$ cat src/rtl/sigpulse_pkg.sv
// Shared state encoding and default sizes for the sigpulse_mc pulse-train generator.
`timescale 1ns/1ps
package sigpulse_pkg;
  localparam int CH_NUM_DEF    = 4;
  localparam int RAM_WIDTH_DEF = 32;
  localparam int REP_WIDTH_DEF = 16;

  typedef enum logic [1:0] {
    ST_IDLE   = 2'd0,
    ST_DELAY  = 2'd1,
    ST_ACTIVE = 2'd2,
    ST_GAP    = 2'd3
  } state_t;
endpackage

$ cat src/rtl/sigpulse_ch.sv
// One pulse-train channel: delay/width/gap/repeat FSM; outputs lag the state by one register stage.
// Build option SIGPULSE_MC_RETRIG_EN: a trigger while busy restarts the run instead of being ignored.
`timescale 1ns/1ps
module sigpulse_ch
  import sigpulse_pkg::*;
#(
  parameter int RAM_W = RAM_WIDTH_DEF,
  parameter int REP_W = REP_WIDTH_DEF
) (
  input  logic             io_clk,
  input  logic             io_rst,
  input  logic             en,
  input  logic             dis,
  input  logic             default_level,
  input  logic [RAM_W-1:0] delay,
  input  logic [RAM_W-1:0] width,
  input  logic [RAM_W-1:0] gap,
  input  logic [REP_W-1:0] rep_num,
  output logic             pulse_out,
  output logic             busy,
  output logic             done
);
  localparam logic [RAM_W-1:0] CNT_ONE = RAM_W'(1);

  state_t           state;
  logic [RAM_W-1:0] cnt;
  logic [RAM_W-1:0] width_q;
  logic [RAM_W-1:0] gap_q;
  logic [REP_W-1:0] rep_q;
  logic [REP_W-1:0] pcnt;
  logic [REP_W-1:0] pcnt_inc;
  logic             act_q;
  logic             busy_q;
  logic             done_q;
  logic             start;

  assign pcnt_inc = pcnt + REP_W'(1);

`ifdef SIGPULSE_MC_RETRIG_EN
  assign start = en && (width != '0);
`else
  assign start = en && (width != '0) && (state == ST_IDLE);
`endif

  always_ff @(posedge io_clk or posedge io_rst) begin
    if (io_rst) begin
      state   <= ST_IDLE;
      cnt     <= '0;
      width_q <= '0;
      gap_q   <= '0;
      rep_q   <= '0;
      pcnt    <= '0;
      act_q   <= 1'b0;
      busy_q  <= 1'b0;
      done_q  <= 1'b0;
    end else begin
      act_q  <= (state == ST_ACTIVE);
      busy_q <= (state != ST_IDLE);
      done_q <= 1'b0;
      if (dis) begin
        state  <= ST_IDLE;
        cnt    <= '0;
        pcnt   <= '0;
        act_q  <= 1'b0;
        busy_q <= 1'b0;
      end else if (start) begin
        // Restart path also covers retrigger; it wins over any done due this cycle.
        width_q <= width;
        gap_q   <= gap;
        rep_q   <= rep_num;
        pcnt    <= '0;
        if (delay != '0) begin
          state <= ST_DELAY;
          cnt   <= delay;
        end else begin
          state <= ST_ACTIVE;
          cnt   <= width;
        end
      end else begin
        case (state)
          ST_DELAY, ST_GAP: begin
            if (cnt == CNT_ONE) begin
              state <= ST_ACTIVE;
              cnt   <= width_q;
            end else begin
              cnt <= cnt - CNT_ONE;
            end
          end
          ST_ACTIVE: begin
            if (cnt == CNT_ONE) begin
              if (rep_q != '0) pcnt <= pcnt_inc;
              if ((rep_q != '0) && (pcnt_inc == rep_q)) begin
                state  <= ST_IDLE;
                cnt    <= '0;
                pcnt   <= '0;
                done_q <= 1'b1;
              end else if (gap_q != '0) begin
                state <= ST_GAP;
                cnt   <= gap_q;
              end else begin
                cnt <= width_q;
              end
            end else begin
              cnt <= cnt - CNT_ONE;
            end
          end
          default: begin
            state <= ST_IDLE;
            cnt   <= '0;
          end
        endcase
      end
    end
  end

  // Polarity is applied after the register so a level change is seen without relatching.
  assign pulse_out = dis ? default_level : (default_level ^ act_q);
  assign busy      = busy_q;
  assign done      = done_q;
endmodule

$ cat src/rtl/sigpulse_mc.sv
// Multi-channel triggered pulse-train generator: independent sigpulse_ch per channel.
// Build option SIGPULSE_MC_RETRIG_EN enables retrigger-while-busy in every channel.
`timescale 1ns/1ps
module sigpulse_mc
  import sigpulse_pkg::*;
#(
  parameter int _CH_NUM    = CH_NUM_DEF,
  parameter int _RAM_WIDTH = RAM_WIDTH_DEF,
  parameter int _REP_WIDTH = REP_WIDTH_DEF
) (
  input  logic                           io_clk,
  input  logic                           io_rst,
  input  logic [_CH_NUM-1:0]             io_en,
  input  logic [_CH_NUM-1:0]             io_dis,
  input  logic [_CH_NUM-1:0]             io_defaultLevel,
  input  logic [_CH_NUM*_RAM_WIDTH-1:0]  io_delay,
  input  logic [_CH_NUM*_RAM_WIDTH-1:0]  io_width,
  input  logic [_CH_NUM*_RAM_WIDTH-1:0]  io_gap,
  input  logic [_CH_NUM*_REP_WIDTH-1:0]  io_repeat,
  output logic [_CH_NUM-1:0]             io_pulseOut,
  output logic [_CH_NUM-1:0]             io_busy,
  output logic [_CH_NUM-1:0]             io_done
);
  for (genvar k = 0; k < _CH_NUM; k++) begin : g_ch
    sigpulse_ch #(
      .RAM_W(_RAM_WIDTH),
      .REP_W(_REP_WIDTH)
    ) u_ch (
      .io_clk       (io_clk),
      .io_rst       (io_rst),
      .en           (io_en[k]),
      .dis          (io_dis[k]),
      .default_level(io_defaultLevel[k]),
      .delay        (io_delay[k*_RAM_WIDTH +: _RAM_WIDTH]),
      .width        (io_width[k*_RAM_WIDTH +: _RAM_WIDTH]),
      .gap          (io_gap[k*_RAM_WIDTH +: _RAM_WIDTH]),
      .rep_num      (io_repeat[k*_REP_WIDTH +: _REP_WIDTH]),
      .pulse_out    (io_pulseOut[k]),
      .busy         (io_busy[k]),
      .done         (io_done[k])
    );
  end
endmodule

$ cat config.mk
export PLATFORM = asap7
export DESIGN_NAME = sigpulse_mc
export DESIGN_NICKNAME = d
export VERILOG_FILES = /design/src/rtl/sigpulse_pkg.sv /design/src/rtl/sigpulse_ch.sv /design/src/rtl/sigpulse_mc.sv
export SDC_FILE = /design/constraint.sdc
export NUM_CORES = 2
export LEC_CHECK = 0
export BUFFER_PORTS_ARGS = -buffer_cell BUFx2_ASAP7_75t_R
export CAP_MARGIN = 20
export CORE_UTILIZATION = 50
export CORNER = BC
export CTS_CLUSTER_SIZE = 25
export DETAILED_ROUTE_END_ITERATION = 6
export PLACE_DENSITY = 0.73
export SLEW_MARGIN = 20
export SYNTH_ARGS = -nofsm -noshare
export SYNTH_HDL_FRONTEND = slang
export SYNTH_SLANG_ARGS = --single-unit
$ cat constraint.sdc
# times in ps, capacitances in fF
create_clock -name io_clk -period 1060 [get_ports io_clk]
set_input_delay 106 -clock io_clk [delete_from_list [all_inputs] [get_ports io_clk]]
set_output_delay 106 -clock io_clk [all_outputs]
set_load 0.5 [all_outputs]
==> summary.md <==
| Metric | Value |
|---|---|
| Number of buffers inserted by port buffering | 473 |
| Initial standard-cell utilization of the core | 0.505 |
| Post-synthesis to final-layout area growth | 13.1% |
| Leakage power summed over all cells | 278 nW |
| #FFs+latches synth | 532 |
| GRT Total Usage | 0.131 |
| Number of cells on the worst hold path | 2 |
| Top-level I/O count | 474 |
| Cts repair resizes | 0 |
| Worst-path cell chain | BUFx2 -> INVx1 -> NAND2x2 -> BUFx6f -> OA21x2 |
| Via count normalized by instance count | 8.24 |
| Horizontal extent of the die | 33.0 µm |
| Clock latency reported for the late side of the worst-skew pair | 82 ps |
| R2R cell count | 9 |
| Unrepaired setup endpoints after global routing | false |
| Area taken by multi-input logic gates | 256 µm² |
| Classification of the worst setup path | input port to flop |
| Row count | 114 |
| Cts-stage hold buffer count | 0 |
| Standard cell core area | between 900 and 1000 µm² |
| Critical path's slowest cell | NAND2x2_ASAP7_75t_R |
| Maximum number of buffers from clock root to sink | 3 |
| Worst Skew | 9.60 ps |
| Synth Cell Area | 481 µm² |
| Share of final-layout standard cells stronger than drive strength 1 | 0.357 |
| Router iterations before antenna repair | 4 |
| Nets | 4625 |
| Filler cells | approximately 5.1k |
| Final-report setup violation count | 0 |
| DP Wirelength | roughly 9000 µm |
| Required arrival time at the worst endpoint | 1119 ps |
| Number of buffers added for setup after CTS | 0 |
| Post-synth top area cell | DFFASRHQNx1_ASAP7_75t_R |
| Endpoint type of the worst setup path | flop |
| Wire length per cell | between 2 and 3 µm |
| Post-synth top area share | 0.419 |
| Final antenna diode count | 0 |
| Max capacitance violation total | 0 |
| Number of buffers inserted during clock tree synthesis | 29 |
| Prevailing post-synth register cell | DFFASRHQNx1_ASAP7_75t_R |
| Area taken by flip-flops and latches | 202 µm² |
| Number of vias after detailed routing | 36.8k |
| Ranking of synthesized cells by area | DFFASRHQNx1_ASAP7_75t_R, OA21x2_ASAP7_75t_R, NAND2x1_ASAP7_75t_R |
| Final worst path period need | ~450 ps |
| Remaining Overflow, GRT | 0 |
| Initial detailed-routing violation count | 964 |
| Number of nets with antenna violations after routing | 0 |
| Maximum number of pins on one net before global-route repair | 119 |
| Register area share after synthesis | 0.419 |
| Commonest cells after routing, fill and taps aside | OA21x2_ASAP7_75t_R, DFFASRHQNx1_ASAP7_75t_R, TIEHIx1_ASAP7_75t_R, BUFx2_ASAP7_75t_R, NAND2x1_ASAP7_75t_R |
| Clock tree from TritonCTS | done |
| Count of endpoints failing hold in the final timing report | 0 |
| DRC violation count after routing | 0 |
| Biggest fanout along the worst timing path | 101 |
| Die area | ~1100 µm² |
| Via count of the first global-routing pass | roughly 32k |
| Measured slew at the worst slew-check pin | ~250 ps |
| Placer's final routability congestion estimate | around 0.60 |
| CP max stage delay | a little over 100 ps |
| FMAX | 2230 MHz |
| Critical Path Source Type | input port |
| Power per standard cell area | 6550 nW/µm² |
| First-pass GRT wire length | 18400 µm |
| Final max-slew violation count | 0 |
| Worst VDD drop | 2390 µV |
| Fraction of the cycle the final worst path needs | 0.423 |
| Cell variety after synth | 47 |
| Fin Setup TNS | 0 ps |
| Max-slew headroom at the worst pin | 0.222 |
| Post-synthesis instance total | approximately 3.3k |
| Master cell of the clock root buffer | BUFx8_ASAP7_75t_R |
| Commonest non-fill, non-tap cell in the layout | OA21x2_ASAP7_75t_R |
| Vertical die dimension | 33.0 µm |
| Path class of the lowest-slack min-delay path | input port to flop |
| Detailed Route WL | ~12000 µm |
| Clock-pin slew of the registers on the worst-case setup and hold paths | 20 ps |
| Sinks on Clock Net | around 530 |
| H-tree levels | 1 |
| Crit path arrival time | 507 ps |
| Cell count after placement | 4418 |
| Result of the run | finished, final reports clean |
| Async set-or-reset flop fraction in the synthesized netlist | 1.00 |
| Synth Area per Inst | between 0.1 and 0.15 µm² |
| Final cell count without fillers | around 4.5k |
| Number of warning messages in the yosys log | 1 |
[final timing paths]
check | slack (ps) | start | end
max | 611 | io_dis[2] | g_ch[2].u_ch.gap_q[5]$_DFFE_PP0P_
min in group asynchronous | 37 | io_rst | g_ch[3].u_ch.gap_q[26]$_DFFE_PP0P_
min | 36 | io_gap[49] | g_ch[1].u_ch.gap_q[17]$_DFFE_PP0P_
min reg2reg | 41 | g_ch[0].u_ch.pcnt[12]$_DFFE_PP0P_ | g_ch[0].u_ch.pcnt[12]$_DFFE_PP0P_
max reg2reg | 635 | g_ch[0].u_ch.pcnt[4]$_DFFE_PP0P_ | g_ch[0].u_ch.cnt[17]$_DFF_PP0_
max in group asynchronous | 778 | io_rst | g_ch[2].u_ch.pcnt[3]$_DFFE_PP0P_
[per-stage QoR]
stage / hold slack (ps) / util / total power (W) / worst slack (ps) / area [µm²]
2_1_floorplan: 39.5 / - / 0.00281 / 444 / 504
3_3_place_gp: 41.6 / 0.559 / 0.00298 / 565 / 532
3_5_place_dp: 41.5 / 0.559 / 0.00299 / 563 / 532
4_1_cts: 29.4 / 0.571 / 0.00355 / 644 / 544
5_1_grt: 32.2 / 0.571 / 0.00367 / 615 / 544
6_report: 36.2 / 0.571 / 0.00357 / 611 / 544
[state kept, by name, indices dropped and copies added (netlist names), 8 cells and up]
signal,cells
g_ch.u_ch.state,8
g_ch.u_ch.gap_q,128
g_ch.u_ch.rep_q,64
g_ch.u_ch.pcnt,64
g_ch.u_ch.cnt,128
g_ch.u_ch.width_q,128
[metal layers]
layer / vias to the layer above / wire length (µm) / GRT usage
M7: - / 0 / 0
M6: 0 / 0 / 0
M5: 0 / 452 / 0.0262
M4: 357 / 1630 / 0.0334
M3: 2937 / 5960 / 0.266
M2: 20600 / 4260 / 0.319
M1: 13000 / - / -
[cells by family (layout without fill, tap and decap cells)]
| family | count (synthesis) | in the layout | synth area share |
|---|---|---|---|
| adder cells (fa/ha/maj) | 1 | 1 | 0.000273 |
| AND/OR/NAND/NOR | 1036 | 1036 | 0.201 |
| AO/OA/AOI/OAI | 1188 | 1188 | 0.264 |
| XOR/XNOR | 196 | 196 | 0.0655 |
| other | 1 | 532 | 0.0000910 |
| buffers and inverters | 376 | 699 | 0.0494 |
| flip-flops | 532 | 532 | 0.419 |
[critical path, delay by kind of cell]
kind | cells | cell delay, ps
AO/OA/AOI/OAI | 1 | 37
buffers and inverters | 3 | 164
AND/OR/NAND/NOR | 1 | 103
[power breakdown]
group | internal [W] | switching [W] | total [W]
Combinational | 0.000952 | 0.000694 | 0.00165
Clock | 0.000286 | 0.000281 | 0.000567
Sequential | 0.00104 | 0.000308 | 0.00135
Total | 0.00228 | 0.00128 | 0.00356
[Yosys cell counts (5+ instances only)]
master and number:
AND3x1_ASAP7_75t_R 122, AO32x1_ASAP7_75t_R 34, XOR2x2_ASAP7_75t_R 49, AOI22x1_ASAP7_75t_R 28
NOR2x1_ASAP7_75t_R 122, NAND3x1_ASAP7_75t_R 8, AND5x1_ASAP7_75t_R 47, OAI22x1_ASAP7_75t_R 13
AO222x2_ASAP7_75t_R 11, AND2x2_ASAP7_75t_R 83, AO21x1_ASAP7_75t_R 292, AND4x1_ASAP7_75t_R 82
AO221x1_ASAP7_75t_R 29, INVx1_ASAP7_75t_R 155, AND2x4_ASAP7_75t_R 5, OAI21x1_ASAP7_75t_R 100
BUFx3_ASAP7_75t_R 11, NAND2x1_ASAP7_75t_R 336, BUFx6f_ASAP7_75t_R 7, OR2x2_ASAP7_75t_R 70
AO22x1_ASAP7_75t_R 52, OR3x1_ASAP7_75t_R 50, OA211x2_ASAP7_75t_R 28, OR5x1_ASAP7_75t_R 37
AOI21x1_ASAP7_75t_R 45, OR4x1_ASAP7_75t_R 62, BUFx2_ASAP7_75t_R 202, AOI211x1_ASAP7_75t_R 7
NOR3x1_ASAP7_75t_R 7, XNOR2x2_ASAP7_75t_R 144, OA21x2_ASAP7_75t_R 537, DFFASRHQNx1_ASAP7_75t_R 532
[cell type report]
cell class                 count  share of cell area
clock inverter                13             0.00225
multi-input combinational   2421               0.470
sequential                   532               0.371
timing repair buffer         492              0.0674
clock buffer                  39              0.0192
tap                          286              0.0153
tie                          532              0.0428
inverter                     155              0.0126
No activity file was read; power rests on OpenSTA's default activity.
